### config.mk
export PLATFORM = asap7
export DESIGN_NAME = branch_resolve_unit_flat
export DESIGN_NICKNAME = d
export VERILOG_FILES = /design/src/rtl/bp_pkg.sv /design/src/rtl/branch_resolve_unit_if.sv /design/src/rtl/pred_fifo.sv /design/src/rtl/branch_resolve_unit.sv /design/src/flat_wrapper.sv
export SDC_FILE = /design/constraint.sdc
export NUM_CORES = 1
export LEC_CHECK = 0
export ABC_AREA = 1
export BUFFER_PORTS_ARGS = -buffer_cell BUFx2_ASAP7_75t_R
export CAP_MARGIN = 0
export CORE_MARGIN = 1
export CORE_UTILIZATION = 44
export CORNER = TC
export DETAILED_ROUTE_END_ITERATION = 8
export SYNTH_ARGS = -nofsm -noshare
export SYNTH_HDL_FRONTEND = slang
export SYNTH_SLANG_ARGS = --single-unit
### constraint.sdc
# times in ps, capacitances in fF
create_clock -name clk -period 760 [get_ports clk]
set_input_delay 152 -clock clk [delete_from_list [all_inputs] [get_ports clk]]
set_output_delay 152 -clock clk [all_outputs]
set_load 1 [all_outputs]
### src/rtl/bp_pkg.sv
// Shared branch-predictor types: the predictor and the EX-side resolve unit
// agree on index/address widths and on the in-flight prediction record.
package bp_pkg;
  localparam int IDX_W  = 8;
  localparam int ADDR_W = 32;

  typedef struct packed {
    logic [IDX_W-1:0]  index;
    logic              taken;
    logic [ADDR_W-1:0] target;
    logic [ADDR_W-1:0] fallthru;
  } pred_entry_t;
endpackage

### src/rtl/branch_resolve_unit_if.sv
// Fetch-push, EX-resolve and predictor-training/flush signals of the resolve unit.
interface branch_resolve_unit_if #(
    parameter int IDX_W  = bp_pkg::IDX_W,
    parameter int ADDR_W = bp_pkg::ADDR_W
);
    logic              f_push_valid;
    logic              f_push_ready;
    logic [IDX_W-1:0]  f_push_index;
    logic              f_push_taken;
    logic [ADDR_W-1:0] f_push_target;
    logic [ADDR_W-1:0] f_push_fallthru;
    logic              x_br_valid;
    logic              x_br_taken;
    logic [ADDR_W-1:0] x_br_target;
    logic              fb_valid;
    logic              feedback;
    logic [IDX_W-1:0]  fb_index;
    logic              flush;
    logic [ADDR_W-1:0] redirect_pc;

    modport master (
        output f_push_valid, f_push_index, f_push_taken, f_push_target, f_push_fallthru,
        output x_br_valid, x_br_taken, x_br_target,
        input  f_push_ready, fb_valid, feedback, fb_index, flush, redirect_pc
    );

    modport slave (
        input  f_push_valid, f_push_index, f_push_taken, f_push_target, f_push_fallthru,
        input  x_br_valid, x_br_taken, x_br_target,
        output f_push_ready, fb_valid, feedback, fb_index, flush, redirect_pc
    );
endinterface

### src/rtl/pred_fifo.sv
// In-order circular buffer of prediction records. Clear wins over push/pop;
// full/empty come from the occupancy counter, pointers wrap modulo DEPTH.
module pred_fifo
    import bp_pkg::*;
#(
    parameter int  DEPTH   = 4,
    parameter type entry_t = pred_entry_t,
    localparam int PTR_W   = $clog2(DEPTH),
    localparam int CNT_W   = PTR_W + 1
) (
    input  logic             clk,
    input  logic             rst_n,
    input  logic             push,
    input  entry_t           push_data,
    input  logic             pop,
    input  logic             clear,
    output entry_t           head,
    output logic [CNT_W-1:0] count,
    output logic             full,
    output logic             empty
);
    entry_t           mem [DEPTH];
    logic [PTR_W-1:0] wr_ptr, rd_ptr;
    logic             push_en, pop_en;

    assign full    = (count == CNT_W'(DEPTH));
    assign empty   = (count == '0);
    assign push_en = push && !full && !clear;
    assign pop_en  = pop && !empty && !clear;
    assign head    = mem[rd_ptr];

    // Storage is not reset; occupancy alone decides which slots are live.
    always_ff @(posedge clk) begin
        if (push_en) mem[wr_ptr] <= push_data;
    end

    always_ff @(posedge clk or negedge rst_n) begin
        if (!rst_n) begin
            wr_ptr <= '0;
            rd_ptr <= '0;
            count  <= '0;
        end else if (clear) begin
            wr_ptr <= '0;
            rd_ptr <= '0;
            count  <= '0;
        end else begin
            if (push_en) wr_ptr <= wr_ptr + PTR_W'(1);
            if (pop_en)  rd_ptr <= rd_ptr + PTR_W'(1);
            case ({push_en, pop_en})
                2'b10:   count <= count + CNT_W'(1);
                2'b01:   count <= count - CNT_W'(1);
                default: count <= count;
            endcase
        end
    end
endmodule

### src/rtl/branch_resolve_unit.sv
// EX-stage branch resolution: matches each resolved branch against the oldest
// recorded prediction, trains the predictor and raises a flush on mispredict.
module branch_resolve_unit #(
    parameter int DEPTH  = 4,
    parameter int IDX_W  = bp_pkg::IDX_W,
    parameter int ADDR_W = bp_pkg::ADDR_W
) (
    input  logic                     clk,
    input  logic                     rst_n,
    branch_resolve_unit_if.slave     bus,
    input  logic                     ext_flush,
    output logic [$clog2(DEPTH):0]   count,
    output logic                     err_underflow
);
    import bp_pkg::*;

    typedef struct packed {
        logic [IDX_W-1:0]  index;
        logic              taken;
        logic [ADDR_W-1:0] target;
        logic [ADDR_W-1:0] fallthru;
    } entry_t;

    entry_t push_data, head;
    logic   full, empty;
    logic   resolve, mispred, clear;

    assign push_data = '{index:    bus.f_push_index,
                         taken:    bus.f_push_taken,
                         target:   bus.f_push_target,
                         fallthru: bus.f_push_fallthru};

    assign bus.f_push_ready = !full;

    // External squash outranks a same-cycle resolve: that branch is gone.
    assign resolve = bus.x_br_valid && !empty && !ext_flush;
    assign mispred = resolve &&
                     ((head.taken != bus.x_br_taken) ||
                      (bus.x_br_taken && (head.target != bus.x_br_target)));
    assign clear   = ext_flush || mispred;

    pred_fifo #(
        .DEPTH   (DEPTH),
        .entry_t (entry_t)
    ) u_fifo (
        .clk       (clk),
        .rst_n     (rst_n),
        .push      (bus.f_push_valid && bus.f_push_ready),
        .push_data (push_data),
        .pop       (resolve),
        .clear     (clear),
        .head      (head),
        .count     (count),
        .full      (full),
        .empty     (empty)
    );

    always_ff @(posedge clk or negedge rst_n) begin
        if (!rst_n) begin
            bus.fb_valid    <= 1'b0;
            bus.feedback    <= 1'b0;
            bus.fb_index    <= '0;
            bus.flush       <= 1'b0;
            bus.redirect_pc <= '0;
            err_underflow   <= 1'b0;
        end else begin
            bus.fb_valid <= resolve;
            bus.flush    <= mispred;
            if (resolve) begin
                bus.feedback <= bus.x_br_taken;
                bus.fb_index <= head.index;
            end
            if (mispred)
                bus.redirect_pc <= bus.x_br_taken ? bus.x_br_target : head.fallthru;
            if (bus.x_br_valid && empty)
                err_underflow <= 1'b1;
        end
    end
endmodule

### src/flat_wrapper.sv
// flat-port wrapper written by rule: the top's interface ports become plain ports
module branch_resolve_unit_flat import bp_pkg::*;
#(
    parameter int DEPTH  = 4,
    parameter int IDX_W  = bp_pkg::IDX_W,
    parameter int ADDR_W = bp_pkg::ADDR_W
)
  (clk, rst_n, ext_flush, count, err_underflow, bus_f_push_valid, bus_f_push_index, bus_f_push_taken, bus_f_push_target, bus_f_push_fallthru, bus_x_br_valid, bus_x_br_taken, bus_x_br_target, bus_f_push_ready, bus_fb_valid, bus_feedback, bus_fb_index, bus_flush, bus_redirect_pc);
  branch_resolve_unit_if #(.IDX_W(IDX_W), .ADDR_W(ADDR_W)) bus_i ();
  input  logic clk;
  input  logic rst_n;
  input  logic ext_flush;
  output logic [$clog2(DEPTH):0] count;
  output logic err_underflow;
  input wire logic [$bits(bus_i.f_push_valid)-1:0] bus_f_push_valid;
  input wire logic [$bits(bus_i.f_push_index)-1:0] bus_f_push_index;
  input wire logic [$bits(bus_i.f_push_taken)-1:0] bus_f_push_taken;
  input wire logic [$bits(bus_i.f_push_target)-1:0] bus_f_push_target;
  input wire logic [$bits(bus_i.f_push_fallthru)-1:0] bus_f_push_fallthru;
  input wire logic [$bits(bus_i.x_br_valid)-1:0] bus_x_br_valid;
  input wire logic [$bits(bus_i.x_br_taken)-1:0] bus_x_br_taken;
  input wire logic [$bits(bus_i.x_br_target)-1:0] bus_x_br_target;
  output wire logic [$bits(bus_i.f_push_ready)-1:0] bus_f_push_ready;
  output wire logic [$bits(bus_i.fb_valid)-1:0] bus_fb_valid;
  output wire logic [$bits(bus_i.feedback)-1:0] bus_feedback;
  output wire logic [$bits(bus_i.fb_index)-1:0] bus_fb_index;
  output wire logic [$bits(bus_i.flush)-1:0] bus_flush;
  output wire logic [$bits(bus_i.redirect_pc)-1:0] bus_redirect_pc;
  assign bus_i.f_push_valid = bus_f_push_valid;
  assign bus_i.f_push_index = bus_f_push_index;
  assign bus_i.f_push_taken = bus_f_push_taken;
  assign bus_i.f_push_target = bus_f_push_target;
  assign bus_i.f_push_fallthru = bus_f_push_fallthru;
  assign bus_i.x_br_valid = bus_x_br_valid;
  assign bus_i.x_br_taken = bus_x_br_taken;
  assign bus_i.x_br_target = bus_x_br_target;
  assign bus_f_push_ready = bus_i.f_push_ready;
  assign bus_fb_valid = bus_i.fb_valid;
  assign bus_feedback = bus_i.feedback;
  assign bus_fb_index = bus_i.fb_index;
  assign bus_flush = bus_i.flush;
  assign bus_redirect_pc = bus_i.redirect_pc;
  branch_resolve_unit #(.DEPTH(DEPTH), .IDX_W(IDX_W), .ADDR_W(ADDR_W)) u_core (.clk(clk), .rst_n(rst_n), .bus(bus_i), .ext_flush(ext_flush), .count(count), .err_underflow(err_underflow));
endmodule
### asap7_excerpts/config.mk
# Some lines of asap7/config.mk
# The design's config.mk overrides what is set with ?=.
export DONT_USE_CELLS          = *x1p*_ASAP7* *xp*_ASAP7*
export DONT_USE_CELLS          += SDF* ICG*
export PLACE_DENSITY ?= 0.60
export MIN_ROUTING_LAYER       ?= M2
export MIN_CLK_ROUTING_LAYER   ?= M4
export MAX_ROUTING_LAYER       ?= M7
### asap7_excerpts/tech.lef
# Some lines of asap7/lef/asap7_tech_1x_201209.lef
LAYER M1
  TYPE ROUTING ;
  DIRECTION VERTICAL ;
  PITCH 0.036 ;
  WIDTH 0.018 ;
END M1
LAYER M2
  TYPE ROUTING ;
  DIRECTION HORIZONTAL ;
  WIDTH 0.018 ;
  PITCH 0.045 0.036 ;
END M2
LAYER M3
  TYPE ROUTING ;
  DIRECTION VERTICAL ;
  PITCH 0.036 ;
  WIDTH 0.018 ;
END M3
LAYER M4
  TYPE ROUTING ;
  DIRECTION HORIZONTAL ;
  PITCH 0.048 ;
  WIDTH 0.024 ;
END M4
LAYER M5
  TYPE ROUTING ;
  DIRECTION VERTICAL ;
  PITCH 0.048 ;
  WIDTH 0.024 ;
END M5
LAYER M6
  TYPE ROUTING ;
  DIRECTION HORIZONTAL ;
  PITCH 0.064 ;
  WIDTH 0.032 ;
END M6
LAYER M7
  TYPE ROUTING ;
  DIRECTION VERTICAL ;
  PITCH 0.064 ;
  WIDTH 0.032 ;
  TYPE ROUTING ;
  DIRECTION VERTICAL ;
END M7
# Some lines of asap7/lef/asap7sc7p5t_28_R_1x_220121a.lef
SITE asap7sc7p5t
  CLASS CORE ;
  SIZE 0.054 BY 0.270 ;
END asap7sc7p5t
### asap7_excerpts/setRC.tcl
# Some lines of asap7/setRC.tcl
# Resistance in kohm and capacitance in fF, per um of wire. Final timing uses extracted values instead.
set_layer_rc -layer M2 -resistance 4.62311E-02 -capacitance 1.84542E-01
set_layer_rc -layer M3 -resistance 3.63251E-02 -capacitance 1.53955E-01
set_layer_rc -layer M4 -resistance 2.03083E-02 -capacitance 1.89434E-01
set_layer_rc -layer M5 -resistance 1.93005E-02 -capacitance 1.71593E-01
set_layer_rc -layer M6 -resistance 1.18619E-02 -capacitance 1.76146E-01
set_layer_rc -layer M7 -resistance 1.25311E-02 -capacitance 1.47030E-01
set_wire_rc -signal -resistance 3.23151E-02 -capacitance 1.73323E-01
set_wire_rc -clock -resistance 5.13971E-02 -capacitance 1.44549E-01
### asap7_excerpts/cells.lib
/* An excerpt, not the whole library; the values are those that the flow read. It holds, for a
   selection of cell families, the type with the most total area after synthesis (run 1). Some cells
   of the worst setup path after layout (run 1) are included. Some of that path's arcs have their
   delay table, in full. The other tables are samples, cut to their first index points. Units and
   nominal conditions, the same in each file, are given once. Everything else is left out. */
/* asap7/lib/NLDM/asap7sc7p5t_AO_RVT_TT_nldm_211120.lib.gz */
library (asap7sc7p5t_AO_RVT_TT_nldm_211120) {
  delay_model : table_lookup;
  capacitive_load_unit (1,ff);
  leakage_power_unit : "1pW";
  time_unit : "1ps";
  voltage_unit : "1V";
  nom_temperature : 25;
  nom_voltage : 0.7;
  operating_conditions (PVT_0P7V_25C) {
    process : 1;
    temperature : 25;
    voltage : 0.7;
  }
  cell (AO21x1_ASAP7_75t_R) {
    area : 0.08748;
    leakage_power () {
      value : 121.333;
    }
    pin (Y) {
      direction : output;
      function : "(A1 * A2) + (B)";
    }
    pin (A1) {
      direction : input;
      capacitance : 0.556025;
    }
    pin (A2) {
      direction : input;
      capacitance : 0.57002;
    }
    pin (B) {
      direction : input;
      capacitance : 0.570737;
    }
  }
}
/* asap7/lib/NLDM/asap7sc7p5t_OA_RVT_TT_nldm_211120.lib.gz */
library (asap7sc7p5t_OA_RVT_TT_nldm_211120) {
  lu_table_template (delay_template_7x7_x1) {
    variable_1 : input_net_transition;
    variable_2 : total_output_net_capacitance;
  }
  cell (OAI21x1_ASAP7_75t_R) {
    area : 0.11664;
    leakage_power () {
      value : 140.085;
    }
    pin (Y) {
      direction : output;
      function : "(!A1 * !A2) + (!B)";
      timing () {
        related_pin : "A2";
        timing_sense : negative_unate;
        timing_type : combinational;
        cell_rise (delay_template_7x7_x1) {
          index_1 ("5, 10, 20, 40, 80, 160, 320");
          index_2 ("0.72, 1.44, 2.88, 5.76, 11.52, 23.04, 46.08");
          values ( \
            "10.3322, 13.1683, 18.7966, 29.9517, 52.2451, 96.7766, 185.788", \
            "11.6909, 14.5349, 20.1832, 31.3675, 53.6559, 98.1501, 187.188", \
            "14.1583, 17.2087, 22.8561, 34.0502, 56.3046, 100.952, 189.98", \
            "17.7709, 21.4119, 27.9083, 39.3948, 61.8334, 106.403, 195.057", \
            "22.9054, 27.3503, 35.5232, 49.1045, 72.5953, 117.166, 206.036", \
            "29.9966, 36.0839, 46.4939, 63.1631, 91.4179, 138.746, 228.205", \
            "40.5997, 48.6266, 61.9226, 83.4973, 119.041, 175.968, 270.975" \
          );
        }
      }
    }
    pin (A1) {
      direction : input;
      capacitance : 1.1124;
    }
    pin (A2) {
      direction : input;
      capacitance : 0.952497;
    }
    pin (B) {
      direction : input;
      capacitance : 1.25069;
    }
  }
}
/* asap7/lib/NLDM/asap7sc7p5t_SEQ_RVT_TT_nldm_220123.lib */
library (asap7sc7p5t_SEQ_RVT_TT_nldm_220123) {
  power_lut_template (passive_power_template_7x1) {
    variable_1 : input_transition_time;
  }
  cell (DFFHQNx1_ASAP7_75t_R) {
    area : 0.2916;
    leakage_power () {
      value : 229.737;
    }
    pin (QN) {
      direction : output;
      function : "IQN";
    }
    pin (CLK) {
      direction : input;
      capacitance : 0.474736;
      internal_power () {
        when : "(!D * !QN)";
        fall_power (passive_power_template_7x1) {
          index_1 ("5, 10");
          values ( \
            "0.573837, 0.570405" \
          );
        }
      }
    }
    pin (D) {
      direction : input;
      capacitance : 0.558822;
    }
    ff (IQN,IQNN) {
      clocked_on : "CLK";
      next_state : "!D";
    }
  }
}
/* asap7/lib/NLDM/asap7sc7p5t_SIMPLE_RVT_TT_nldm_211120.lib.gz */
library (asap7sc7p5t_SIMPLE_RVT_TT_nldm_211120) {
  lu_table_template (delay_template_7x7_x1) {
    variable_1 : input_net_transition;
    variable_2 : total_output_net_capacitance;
  }
  cell (NAND2x1_ASAP7_75t_R) {
    area : 0.08748;
    leakage_power () {
      value : 91.2355;
    }
    pin (Y) {
      direction : output;
      function : "(!A) + (!B)";
      timing () {
        related_pin : "B";
        timing_sense : negative_unate;
        timing_type : combinational;
        cell_rise (delay_template_7x7_x1) {
          index_1 ("5, 10, 20, 40, 80, 160, 320");
          index_2 ("0.72, 1.44, 2.88, 5.76, 11.52, 23.04, 46.08");
          values ( \
            "8.419, 11.4826, 17.3441, 28.825, 51.5979, 97.0323, 187.847", \
            "10.162, 13.1686, 19.0423, 30.5922, 53.3917, 98.8044, 189.635", \
            "13.3084, 16.7799, 22.6515, 34.1504, 57.0868, 102.469, 193.251", \
            "17.7759, 22.5123, 29.8862, 41.8162, 64.6018, 110.272, 200.694", \
            "24.1527, 30.6965, 40.686, 55.8825, 79.3889, 124.63, 215.237", \
            "33.4962, 42.2914, 56.0224, 77.1194, 108.249, 155.287, 246.146", \
            "47.5216, 58.9688, 78.0247, 106.629, 149.89, 212.137, 307.112" \
          );
        }
      }
    }
    pin (A) {
      direction : input;
      capacitance : 0.990183;
    }
    pin (B) {
      direction : input;
      capacitance : 0.990331;
    }
  }
  cell (OR3x1_ASAP7_75t_R) {
    area : 0.08748;
    leakage_power () {
      value : 98.7865;
    }
    pin (Y) {
      direction : output;
      function : "(A) + (B) + (C)";
    }
    pin (A) {
      direction : input;
      capacitance : 0.591509;
    }
    pin (B) {
      direction : input;
      capacitance : 0.553062;
    }
    pin (C) {
      direction : input;
      capacitance : 0.553348;
    }
  }
}
* Cells and area after synthesis (run 1), for the excerpt's cell types
** Cells by type
- DFFHQNx1 :: number 292, area 85.147 um2
- AO21x1 :: number 439, area 38.404 um2
- OAI21x1 :: number 288, area 33.592 um2
- NAND2x1 :: number 359, area 31.405 um2
- OR3x1 :: number 146, area 12.772 um2
- types not in the excerpt (24) :: number 869, area 82.742 um2
- total :: number 2393, area 284.062 um2

* Slew, load and delay along the final worst setup path (run 1)
Extracted parasitics: loads include the wires, and delays are computed at the effective capacitance, not at the whole load.
** Start of the path
- Path kind :: flip-flop to flip-flop
- Launch clock arrival :: 89.9 ps
** Arcs
- DFFASRHQNx1 :: timing arc CLK -> QN, transitions rise -> fall, wire delay to the input 0.0 ps, slew at the input 16.2 ps, output load 9.77 fF, cell delay 99.2 ps
- BUFx10 :: timing arc A -> Y, transitions fall -> fall, wire delay to the input 0.6 ps, slew at the input 86.2 ps, output load 55.64 fF, cell delay 50.6 ps
- NAND2x1 :: timing arc A -> Y, transitions fall -> rise, wire delay to the input 40.6 ps, slew at the input 134.1 ps, output load 1.80 fF, cell delay 46.6 ps
- INVx1 :: timing arc A -> Y, transitions rise -> fall, wire delay to the input 0.1 ps, slew at the input 48.5 ps, output load 1.18 fF, cell delay 17.3 ps
- NOR2x1 :: timing arc B -> Y, transitions fall -> rise, wire delay to the input 0.1 ps, slew at the input 19.2 ps, output load 1.35 fF, cell delay 15.1 ps
- OAI21x1 :: timing arc A1 -> Y, transitions rise -> fall, wire delay to the input 0.1 ps, slew at the input 20.3 ps, output load 1.04 fF, cell delay 11.6 ps
- NAND2x1 :: timing arc A -> Y, transitions fall -> rise, wire delay to the input 0.1 ps, slew at the input 17.9 ps, output load 3.09 fF, cell delay 24.3 ps
- NOR2x1 :: timing arc A -> Y, transitions rise -> fall, wire delay to the input 0.8 ps, slew at the input 35.2 ps, output load 1.37 fF, cell delay 20.2 ps
- NAND2x1 :: timing arc B -> Y, transitions fall -> rise, wire delay to the input 0.2 ps, slew at the input 20.3 ps, output load 1.18 fF, cell delay 15.6 ps
- NOR2x1 :: timing arc B -> Y, transitions rise -> fall, wire delay to the input 0.1 ps, slew at the input 18.5 ps, output load 1.41 fF, cell delay 14.1 ps
- NAND3x1 :: timing arc C -> Y, transitions fall -> rise, wire delay to the input 0.2 ps, slew at the input 16.5 ps, output load 2.23 fF, cell delay 24.5 ps
- OAI21x1 :: timing arc A2 -> Y, transitions rise -> fall, wire delay to the input 0.6 ps, slew at the input 32.5 ps, output load 4.66 fF, cell delay 25.5 ps
- OAI21x1 :: timing arc A2 -> Y, transitions fall -> rise, wire delay to the input 0.7 ps, slew at the input 37.8 ps, output load 5.87 fF, cell delay 39.0 ps
- NOR2x2 :: timing arc B -> Y, transitions rise -> fall, wire delay to the input 0.4 ps, slew at the input 61.3 ps, output load 4.61 fF, cell delay 27.8 ps
- NAND2x1 :: timing arc B -> Y, transitions fall -> rise, wire delay to the input 0.2 ps, slew at the input 37.1 ps, output load 2.45 fF, cell delay 26.6 ps
- BUFx6f :: timing arc A -> Y, transitions rise -> rise, wire delay to the input 0.1 ps, slew at the input 60.8 ps, output load 78.14 fF, cell delay 69.6 ps
- NAND2x1 :: timing arc B -> Y, transitions rise -> fall, wire delay to the input 26.3 ps, slew at the input 154.2 ps, output load 1.33 fF, cell delay 25.1 ps
- OAI21x1 :: timing arc B -> Y, transitions fall -> rise, wire delay to the input 0.1 ps, slew at the input 35.1 ps, output load 0.68 fF, cell delay 12.4 ps
** End of the path
- Arrival time :: 726.4 ps
- Data required time :: 830.3 ps
- Path slack :: 103.9 ps

==> results.ini, run 1 <==
[setup_path]
path_buf_inv=3
r2r_cells=17
r2r_end=u_core.u_fifo.mem[0][39]$_DFFE_PP_
rrSetupSlack_ps=104
startpoint=u_core.u_fifo.rd_ptr[0]$_DFFE_PN0P_
slowest_delay_ps=99
slowest_stage=DFFASRHQNx1
path_class=flip-flop to flip-flop
cp_max_fo=62
path_depth=17
required_ps=830
crit_path_frequent_cell=NAND2x1
worstSetupEndpoint=u_core.u_fifo.mem[0][39]$_DFFE_PP_
critical_path.startpoint_type=flip-flop
end_kind=flip-flop
path_delay_family=simple AND/OR/NAND/NOR gates
crit_arrival_ps=726
worstReg2RegStart=u_core.u_fifo.rd_ptr[0]$_DFFE_PN0P_
path_cells=BUFx10, NAND2x1, INVx1, NOR2x1, OAI21x1, NAND2x1, NOR2x1, NAND2x1, NOR2x1, NAND3x1, OAI21x1, OAI21x1, NOR2x2, NAND2x1, BUFx6f, NAND2x1, OAI21x1

[clocking]
cts_buffers=20
cts_tree=done
clock_latency_ps=94
clk_path_buf_depth=3
cts_root_buf=BUFx8
clock_sinks=343
cts_hold_buf=0
ctsResizeCount=0
htreeDepth=1
cts_setup_buffers=0
path_clk_slew_ps=17

[die]
dieWidth_um=27.4
placementRows=93
initial_utilization_pct=44.6
io_pins=159
die-area_sq_um=751
core_sq_um=637
fp.dieH_um=27.4

[synth]
syn_area_sq_um=284
synth-seq-area-share_pct=36.8
netlist_instances=2393
post_synth_num_cell_types=29
yosys_warnings=1
ys_seq_elements=343
synth_area_per_cell_sq_um=0.119

[sta]
tns_ps=0
setup_viol_count_final=0
whs_ps=58.2
worst_pin_slew_ps=251
layout_worst_path_cycle_share_pct=86.3
clock.fmax_mhz=1520
slew_headroom_pct=21.5
fin_crit_ps=656
clock_skew_ps=11.4
rsz0062_at_grt=false
drv_slew=0
hold_viol=0

[cells_and_area]
diodes=0
utilization_pct=47.4
area_delta_synth_final_pct=6.34
final_common_cell=AO21x1
drive_gt1_share_pct=11.9
layout_common_cells=AO21x1 (439), NAND2x1 (359), DFFHQNx1 (292)
fin_nets=2584

[global_route]
grt_pass1_wl_mm=11.0
grtUsageTotal_pct=11.5
grt_overflow=0
grt_max_degree=149
grt_pass1_vias=18763

[detailed_routing]
drtAntennaViolNets=0
viasPerCell=7.70
first_iter_violations=360
wl_per_cell_um=2.73
vias=20941
drcViolationCount=0
routed_wl_mm=7.42
dr.pass1.iters=4

[status]
status=finished, final reports clean

[power]
total_power_uw=2730
p_per_area_nw_per_um2=9040
vdd_drop_max_mv=3.01
p_leak_uw=0.236

[place]
gp_congestion=0.567
dp.final_hpwl_mm=4.70
place.port_buffers=158

[job]
cap_violations=0

[hold_path]
hp-class=flip-flop to flip-flop

## stage by stage
stage               area [sq um]  worst slack, ps  instances
CTS                          302              127       2720
global route                 302             88.5       2720
floorplan                    286              295       2443
finish                       302              104       2720
detailed placement           294              134       2684
global placement             294              141       2684
## worst reg2reg max path: stages (launching register included)
cell,delay [ps]
DFFASRHQNx1,99
BUFx10,51
NAND2x1,87
INVx1,17
NOR2x1,15
OAI21x1,12
NAND2x1,24
NOR2x1,21
NAND2x1,16
NOR2x1,14
NAND3x1,25
OAI21x1,26
OAI21x1,40
NOR2x2,28
NAND2x1,27
BUFx6f,70
NAND2x1,51
OAI21x1,13
## final cells by class
| type | instances | area (sq um) |
|---|---|---|
| tie cells | 51 | 2.23 |
| inverters | 276 | 12.2 |
| repair buffers | 190 | 15.3 |
| clock inverters | 5 | 0.408 |
| multi-input cells | 1591 | 153 |
| well taps | 233 | 6.79 |
| fillers | 3460 | 335 |
| clock buffers | 31 | 7.67 |
| flip-flops and latches | 343 | 104 |
## cell usage after synthesis
cell type      n  area (sq um)
XOR2x2         2         0.321
NAND3x1       15          2.41
NAND2x2        1         0.146
BUFx4f        13          1.52
AOI22x1        4         0.583
BUFx6f         4         0.583
NOR3x1         6         0.962
BUFx5          1         0.117
NOR2x1       118          10.3
INVx2          2         0.117
OR3x1        146          12.8
OR2x2         44          3.85
AO21x1       439          38.4
INVx1        274          12.0
NOR2x2         1         0.146
BUFx2        144          10.5
AND3x1        43          3.76
DFFASRHQNx1   51          19.3
AND2x2        11         0.962
OAI21x1      288          33.6
NAND2x1      359          31.4
BUFx4          1         0.102
DFFHQNx1     292          85.1
BUFx3         19          1.66
AOI21x1      107          12.5
OA21x2         5         0.510
AOI221x1       1         0.204
TIEHIx1        1        0.0437
AO22x1         1         0.131
## per-layer routing
metal / routed length [um] / share of wire, % / track usage (%) / up-vias
M7: 0 / 0 / 0 / -
M6: 0 / 0 / 0 / 0
M5: 133 / 1.8 / 1.55 / 0
M4: 754 / 10 / 2.55 / 125
M3: 3750 / 51 / 24.6 / 1199
M2: 2780 / 37 / 27.0 / 11714
M1: - / - / - / 7903
## flip-flops by register name, summed over array words and instances (netlist names)
name / count
u_core.u_fifo.mem: 292
u_core.u_fifo.wr_ptr: 2
u_core.bus.feedback: 1
u_core.bus.flush: 1
u_core.err_underflow: 1
u_core.u_fifo.rd_ptr: 2
u_core.bus.fb_index: 8
u_core.u_fifo.count: 3
u_core.bus.redirect_pc: 32
u_core.bus.fb_valid: 1
## how the worst min path moves through the flow
stage	start	end	slack (ps)	cells after the start
after floorplan	u_core.bus.redirect_pc[30]$_DFFE_PN0P_	u_core.bus.redirect_pc[30]$_DFFE_PN0P_	56	1
after global placement	u_core.bus.redirect_pc[10]$_DFFE_PN0P_	u_core.bus.redirect_pc[10]$_DFFE_PN0P_	58	1
after detailed placement	u_core.bus.redirect_pc[24]$_DFFE_PN0P_	u_core.bus.redirect_pc[24]$_DFFE_PN0P_	58	1
after CTS	u_core.bus.redirect_pc[15]$_DFFE_PN0P_	u_core.bus.redirect_pc[15]$_DFFE_PN0P_	58	1
after global routing	u_core.bus.redirect_pc[26]$_DFFE_PN0P_	u_core.bus.redirect_pc[26]$_DFFE_PN0P_	59	1
final	u_core.bus.redirect_pc[26]$_DFFE_PN0P_	u_core.bus.redirect_pc[26]$_DFFE_PN0P_	58	1
## kinds of logic (layout without fill, tap and decap cells)
logic type | count (synthesis) | after routing | synth area share (%)
and+or+nand+nor | 744 | 744 | 23.5
xor gates and xnor gates | 2 | 2 | 0.113
AOI/OAI and AO/OA | 845 | 845 | 30.2
other | 1 | 51 | 0.0154
buffers and inverters | 458 | 502 | 9.36
DFF | 343 | 343 | 36.8
## report_power, final
group	internal [uW]	switching, uW
Sequential	952	149
Combinational	518	706
Clock	212	194
Note: power is estimated with default switching activity, not from simulation.
==> run 2, diff against run 1 <==
- BUFFER_PORTS_ARGS: -buffer_cell BUFx2_ASAP7_75t_R -> -buffer_cell BUFx3_ASAP7_75t_R
- SYNTH_HIERARCHICAL: unset -> 1
- SYNTH_MINIMUM_KEEP_SIZE: unset -> 0
==> run 2 against run 1 <==
Against the previous run: via count fell by 28%; final area shrank 13%; maximum frequency is 12% lower; synthesized area down 13%; wire length fell by 29%; sequential power is 6% lower; utilization is 0.24 points lower; final cell count down 22%; die area down 12%; clock power increased by 2%; synthesized cell count decreased by 25%; critical endpoint is now u_core/u_fifo/mem[0][25]$_DFFE_PP_; largest power group is now registers; highest routed layer is now M7.
==> results.ini, run 2 <==
[global_route]
grt_pass1_vias=14145  ; -25%
grt_max_degree=149  ; unchanged
grtUsageTotal_pct=9.45  ; -2.1 points
grt_pass1_wl_mm=8.01  ; -27%
grt_overflow=0  ; unchanged

[detailed_routing]
dr.pass1.iters=4  ; unchanged
routed_wl_mm=5.29  ; -29%
viasPerCell=7.17  ; -6.8%
first_iter_violations=263  ; -27%
drcViolationCount=0  ; unchanged
drtAntennaViolNets=0  ; unchanged
vias=15141  ; -28%
wl_per_cell_um=2.50  ; -8.1%

[die]
core_sq_um=556  ; -13%
io_pins=159  ; unchanged
die-area_sq_um=660  ; -12%
placementRows=87  ; -6.5%
initial_utilization_pct=44.5  ; -0.11 points
dieWidth_um=25.7  ; -6.3%
fp.dieH_um=25.7  ; -6.3%

[setup_path]
cp_max_fo=148  ; +140%
crit_path_frequent_cell=NAND2x1
slowest_delay_ps=74  ; -25 ps
rrSetupSlack_ps=18  ; -86 ps
crit_arrival_ps=822  ; +95 ps
end_kind=flip-flop
worstReg2RegStart=u_core/u_fifo/rd_ptr[0]$_DFFE_PN0P_
required_ps=839  ; +9 ps
slowest_stage=DFFASRHQNx1
r2r_end=u_core/u_fifo/mem[0][25]$_DFFE_PP_
path_cells=BUFx10, AO21x1, AO21x1, NAND2x1, XOR2x2, NOR2x1, AND2x2, AND2x2, NAND2x1, OAI21x1, NAND2x1, INVx2, NAND2x1, AOI21x1, NAND2x2, NOR2x2, BUFx6f, NOR2x1, AO21x2
r2r_cells=19  ; +2
critical_path.startpoint_type=flip-flop
path_class=flip-flop to flip-flop

[cells_and_area]
top_register=u_core/u_fifo/mem
fin_area_sq_um=262  ; -13%
layout_common_cells=AO21x1 (428), NOR2x1 (324), DFFHQNx1 (292)
utilization_pct=47.2  ; -0.24 points
area_delta_synth_final_pct=6.07
fin_nets=2035  ; -21%
largest_reg_flops=292  ; unchanged
reg.largest.list=u_core/u_fifo/mem: 292 flops, u_core/bus.redirect_pc: 32 flops, u_core/bus.fb_index: 8 flops
drive_gt1_share_pct=28.6  ; +17 points
stdcell_count=2111  ; -22%
final_common_cell=AO21x1
diodes=0  ; unchanged

[synth]
synth_area_leaders=DFFHQNx1 (34%), AO21x1 (15%), NOR2x1 (11%)
async_reset_ff_share_pct=14.9  ; unchanged
synth_area_per_cell_sq_um=0.137  ; +15%
yosysMostFrequentCell=AO21x1
synthFlopType=DFFHQNx1
synth_top_area_share_pct=34.5  ; +4.5 points
yosysTopAreaCell=DFFHQNx1
post_synth_num_cell_types=33  ; +14%
synthTopCellsByCount=AO21x1 (428), NOR2x1 (324), DFFHQNx1 (292), AO21x2 (201), NAND2x1 (132)
yosys_warnings=34  ; +33
netlist_instances=1804  ; -25%
syn_area_sq_um=247  ; -13%
synth-seq-area-share_pct=42.3  ; +5.5 points
ys_seq_elements=343  ; unchanged

[sta]
clock_skew_ps=10.7  ; -0.713 ps
worst_pin_slew_ps=296  ; +45.0 ps
rsz0062_at_grt=false
slew_headroom_pct=7.41  ; -14 points
layout_worst_path_cycle_share_pct=97.7  ; +11 points
clock.fmax_mhz=1350  ; -12%
setup_viol_count_final=0  ; unchanged
drv_slew=0  ; unchanged
tns_ps=0  ; unchanged
fin_crit_ps=742  ; +86.1 ps
hold_viol=0  ; unchanged

[job]
cap_violations=0  ; unchanged

[hold_path]
hold_start=u_core/u_fifo/wr_ptr[0]$_DFFE_PN0P_
hold_end=u_core/u_fifo/wr_ptr[0]$_DFFE_PN0P_
holdPathStages=1  ; unchanged
hp-class=flip-flop to flip-flop

[power]
p_sw_uw=677  ; -35%
pwr-share-seq_pct=45.2  ; +4.9 points
p_per_area_nw_per_um2=8680  ; -4.0%
vdd_drop_max_mv=2.26  ; -25%
clockPowerShare_pct=18.3  ; +3.4 points
share_comb_of_total_power_pct=36.5  ; -8.3 points
total_power_uw=2270  ; -17%
p_int_uw=1600  ; -5.1%
p_sw_share_pct=29.8  ; -8.6 points
p_leak_uw=0.216  ; -8.3%

[place]
dp.final_hpwl_mm=3.46  ; -26%
place.port_buffers=158  ; unchanged
gp_congestion=0.586  ; +3.3%
placed_cells=2076  ; -23%
postPlaceCellArea_sq_um=254  ; -14%

[clocking]
clock_latency_ps=92  ; -2 ps
cts_buffers=20  ; unchanged
clk_path_buf_depth=3  ; unchanged
clock_sinks=343  ; unchanged
cts_hold_buf=0  ; unchanged
cts_setup_buffers=0  ; unchanged
path_clk_slew_ps=17  ; about the same
htreeDepth=1  ; unchanged
cts_root_buf=BUFx8
cts_tree=done
ctsResizeCount=0  ; unchanged

[status]
status=finished, final reports clean

run 2: kinds of logic (layout without fill, tap and decap cells):
kind of cell | count (synthesis) | after routing | share of synthesized area (%)
and+or+nand+nor | 572 | 572 | 22.2
other | 2 | 51 | 0.0354
buffers and inverters | 196 | 280 | 8.17
DFF | 343 | 343 | 42.3
xor gates and xnor gates | 45 | 45 | 3.03
AOI/OAI and AO/OA | 646 | 646 | 24.2
run 2: worst max-delay path by stage:
stage                                                     to  cells after the start                                start  slack [ps]
after floorplan           u_core/u_fifo/mem[1][32]$_DFFE_PP_                     22  u_core/u_fifo/rd_ptr[0]$_DFFE_PN0P_         150
after global placement     u_core/u_fifo/mem[2][8]$_DFFE_PP_                     19  u_core/u_fifo/rd_ptr[1]$_DFFE_PN0P_          77
after detailed placement  u_core/u_fifo/mem[2][65]$_DFFE_PP_                     19  u_core/u_fifo/rd_ptr[1]$_DFFE_PN0P_          67
after CTS                 u_core/u_fifo/mem[1][59]$_DFFE_PP_                     18  u_core/u_fifo/rd_ptr[1]$_DFFE_PN0P_          67
after global routing      u_core/u_fifo/mem[0][28]$_DFFE_PP_                     19  u_core/u_fifo/rd_ptr[1]$_DFFE_PN0P_          13
final                     u_core/u_fifo/mem[0][25]$_DFFE_PP_                     19  u_core/u_fifo/rd_ptr[0]$_DFFE_PN0P_          18
run 2: worst max-delay path, delay by kind of cell (launching register included):
family / cells / cell delay [ps]
simple gates: 10 / 212
compound gates: 5 / 156
buf+inv: 3 / 125
flops: 1 / 74
xor+xnor: 1 / 29
run 2: cell type report:
| class | instances | area, sq um |
|---|---|---|
| tap | 174 | 5.07 |
| fill | 2823 | 294 |
| clock buffer | 30 | 8.12 |
| clock inverter | 5 | 0.365 |
| sequential | 343 | 104 |
| tie | 51 | 2.23 |
| multi-input combinational | 1263 | 122 |
| timing repair buffer | 178 | 16.4 |
| inverter | 67 | 3.09 |
run 2: metrics by stage:
step,worst slack (ps),hold slack (ps)
2_1_floorplan,150,64.9
3_3_place_gp,76.7,66.4
3_5_place_dp,67.1,67.5
4_1_cts,66.6,67.0
5_1_grt,13.2,68.4
6_report,17.9,66.9
run 2: power groups by stage:
stage	registers [uW]	clock network (uW)	logic, uW
floorplan	1030	0	732
global placement	1040	0	825
detailed placement	1050	0	829
CTS	1030	421	834
global route	1040	436	871
finish	1030	416	830
run 2: metal layers:
metal | wire, um | global-route usage [%]
M4 | 333 | 2.07
M2 | 2280 | 23.0
M5 | 144 | 1.89
M3 | 2530 | 19.0
M6 | 0 | 0
M7 | 7 | 0.118
==> run 3, diff against run 2 <==
- CORE_UTILIZATION: 44 -> 50
- GPL_TIMING_DRIVEN: unset -> 0
- PLACE_DENSITY: unset -> 0.7
==> run 3 against run 2 <==
Against the previous run: sequential power about the same; power increased by 2.3%; maximum frequency increased by 3.6%; clock power increased by 3%; worst hold slack improved by 0.47 ps; wire length increased by 6.7%; highest routed layer is now M5; largest power group unchanged; clock-buffer cell count increased by 4; critical path type unchanged.
==> results.ini, run 3 (same netlist as run 2, synthesis figures left out) <==
[clocking]
cts_setup_buffers=0  ; unchanged
clock_latency_ps=92  ; about the same
path_clk_slew_ps=19  ; +2 ps
ctsResizeCount=0  ; unchanged
cts_buffers=20  ; unchanged
clock_sinks=343  ; unchanged
cts_hold_buf=0  ; unchanged
cts_tree=done
clk_path_buf_depth=3  ; unchanged
cts_root_buf=BUFx8
htreeDepth=1  ; unchanged

[sta]
setup_viol_count_final=0  ; unchanged
drv_slew=0  ; unchanged
fin_crit_ps=716  ; -25.8 ps
rsz0062_at_grt=false
worst_pin_slew_ps=167  ; -130 ps
layout_worst_path_cycle_share_pct=94.3  ; -3.4 points
hold_viol=0  ; unchanged
clock_skew_ps=10.6  ; -0.133 ps
clock.fmax_mhz=1400  ; +3.6%
tns_ps=0  ; unchanged
setup_slack_ps=43.7  ; +25.8 ps
slew_headroom_pct=47.9  ; +41 points

[status]
status=finished, final reports clean

[hold_path]
hp-class=flip-flop to flip-flop
hold_start=u_core/u_fifo/wr_ptr[0]$_DFFE_PN0P_

[setup_path]
startpoint=u_core/u_fifo/rd_ptr[0]$_DFFE_PN0P_
critical_path.startpoint_type=flip-flop
required_ps=835  ; -5 ps
worstSetupEndpoint=u_core/u_fifo/mem[0][41]$_DFFE_PP_
cp_max_fo=10  ; -93%
worstReg2RegStart=u_core/u_fifo/rd_ptr[0]$_DFFE_PN0P_
crit_arrival_ps=791  ; -31 ps
r2r_end=u_core/u_fifo/mem[0][41]$_DFFE_PP_
r2r_cells=23  ; +4
end_kind=flip-flop
path_class=flip-flop to flip-flop
rrSetupSlack_ps=44  ; +26 ps

[die]
initial_utilization_pct=50.3  ; +5.8 points
io_pins=159  ; unchanged
fp.dieH_um=24.2  ; -5.7%
dieWidth_um=24.2  ; -5.7%
placementRows=82  ; -5.7%
core_sq_um=491  ; -12%
die-area_sq_um=587  ; -11%

[power]
p_per_area_nw_per_um2=8410  ; -3.1%
total_power_uw=2330  ; +2.3%
vdd_drop_max_mv=2.70  ; +20%
p_leak_uw=0.250  ; +16%

[job]
cap_violations=0  ; unchanged

[detailed_routing]
routed_wl_mm=5.64  ; +6.7%
viasPerCell=7.33  ; +2.3%
dr.pass1.iters=4  ; unchanged
drcViolationCount=0  ; unchanged
vias=16217  ; +7.1%
wl_per_cell_um=2.55  ; +1.9%
first_iter_violations=367  ; +40%
drtAntennaViolNets=0  ; unchanged

[place]
place.port_buffers=158  ; unchanged
dp.final_hpwl_mm=4.21  ; +22%
place_ws_ps=52.2  ; -14.9 ps
gp_congestion=0.593  ; +1.2%

[cells_and_area]
final_common_cell=AO21x1
fin_nets=2144  ; +5.4%
layout_common_cells=AO21x1 (428), NOR2x1 (324), DFFHQNx1 (292)
drive_gt1_share_pct=32.4  ; +3.8 points
utilization_pct=56.3  ; +9.1 points
reg.largest.list=u_core/u_fifo/mem: 292 flops, u_core/bus.redirect_pc: 32 flops, u_core/bus.fb_index: 8 flops
largest_reg_flops=292  ; unchanged
top_register=u_core/u_fifo/mem
area_delta_synth_final_pct=12.0
diodes=0  ; unchanged

[global_route]
grt_pass1_wl_mm=8.40  ; +4.9%
grtUsageTotal_pct=11.4  ; +2.0 points
grt_overflow=0  ; unchanged
grt_max_degree=52  ; -65%
grt_pass1_vias=14917  ; +5.5%

[run 3: cell count changes in the layout (fill, tap and decap cells not counted)]
| cell | before | now |
|---|---|---|
| BUFx12f | 0 | 34 |
| INVx1 | 61 | 62 |
| BUFx2 | 3 | 62 |
| BUFx3 | 167 | 175 |
| BUFx10 | 6 | 5 |
| INVx5 | 1 | 0 |
| INVx2 | 4 | 3 |
| BUFx6f | 8 | 5 |
| INVx4 | 1 | 0 |
| BUFx4f | 1 | 17 |
| INVx3 | 5 | 4 |
[run 3: stage by stage]
stage               hold slack, ps  area (sq um)  std cells
floorplan                     64.9           249       1853
global placement              66.9           268       2175
detailed placement            67.5           268       2175
CTS                           67.1           277       2211
global route                  68.2           277       2211
finish                        67.3           277       2211
[run 3: area by class of cell]
class,instances,area (sq um)
Tie cell,51,2.23
Buffer,129,17.2
Clock buffer,34,8.68
Inverter,67,3.03
Timing Repair Buffer,158,13.8
Tap cell,164,4.78
Multi-Input combinational cell,1263,122
Sequential cell,343,104
Fill cell,2557,215
Clock inverter,2,0.146
[run 3: worst min path at each step]
stage / to / slack, ps / cells after the start
finish: u_core/u_fifo/wr_ptr[0]$_DFFE_PN0P_ / 67 / 1
global route: u_core/u_fifo/wr_ptr[0]$_DFFE_PN0P_ / 68 / 1
CTS: u_core/u_fifo/wr_ptr[0]$_DFFE_PN0P_ / 67 / 1
detailed placement: u_core/u_fifo/wr_ptr[0]$_DFFE_PN0P_ / 67 / 1
global placement: u_core/u_fifo/wr_ptr[0]$_DFFE_PN0P_ / 67 / 1
floorplan: u_core/u_fifo/wr_ptr[0]$_DFFE_PN0P_ / 65 / 1
[run 3: per-layer routing]
| metal | wire (um) | up-vias | GRT usage, % |
|---|---|---|---|
| M5 | 165 | 0 | 2.28 |
| M4 | 434 | 142 | 1.56 |
| M1 | - | 6269 | - |
| M7 | 0 | - | 0 |
| M3 | 2750 | 923 | 23.7 |
| M6 | 0 | 0 | 0 |
| M2 | 2290 | 8883 | 27.9 |
[run 3: worst max-delay path: stages (launching register included)]
cell and delay [ps]:
DFFASRHQNx1 74, INVx1 25, BUFx2 42, BUFx2 42, AO21x1 27, AO21x1 24
NAND2x1 16, XOR2x2 30, NOR2x1 21, AND2x2 25, AND2x2 20, NAND2x1 10
OAI21x1 44, BUFx6f 39, NAND2x1 15, BUFx6f 24, INVx2 19, NAND2x1 14
AOI21x1 35, NAND2x2 27, NOR2x2 20, BUFx4f 34, BUFx4f 33, AO21x2 25
[run 3: power breakdown]
part / leakage, uW / switching (uW) / internal [uW] / total (uW)
sequential: 0.0742 / 133 / 894 / 1030
combinational: 0.162 / 374 / 497 / 872
clock: 0.0135 / 188 / 239 / 427
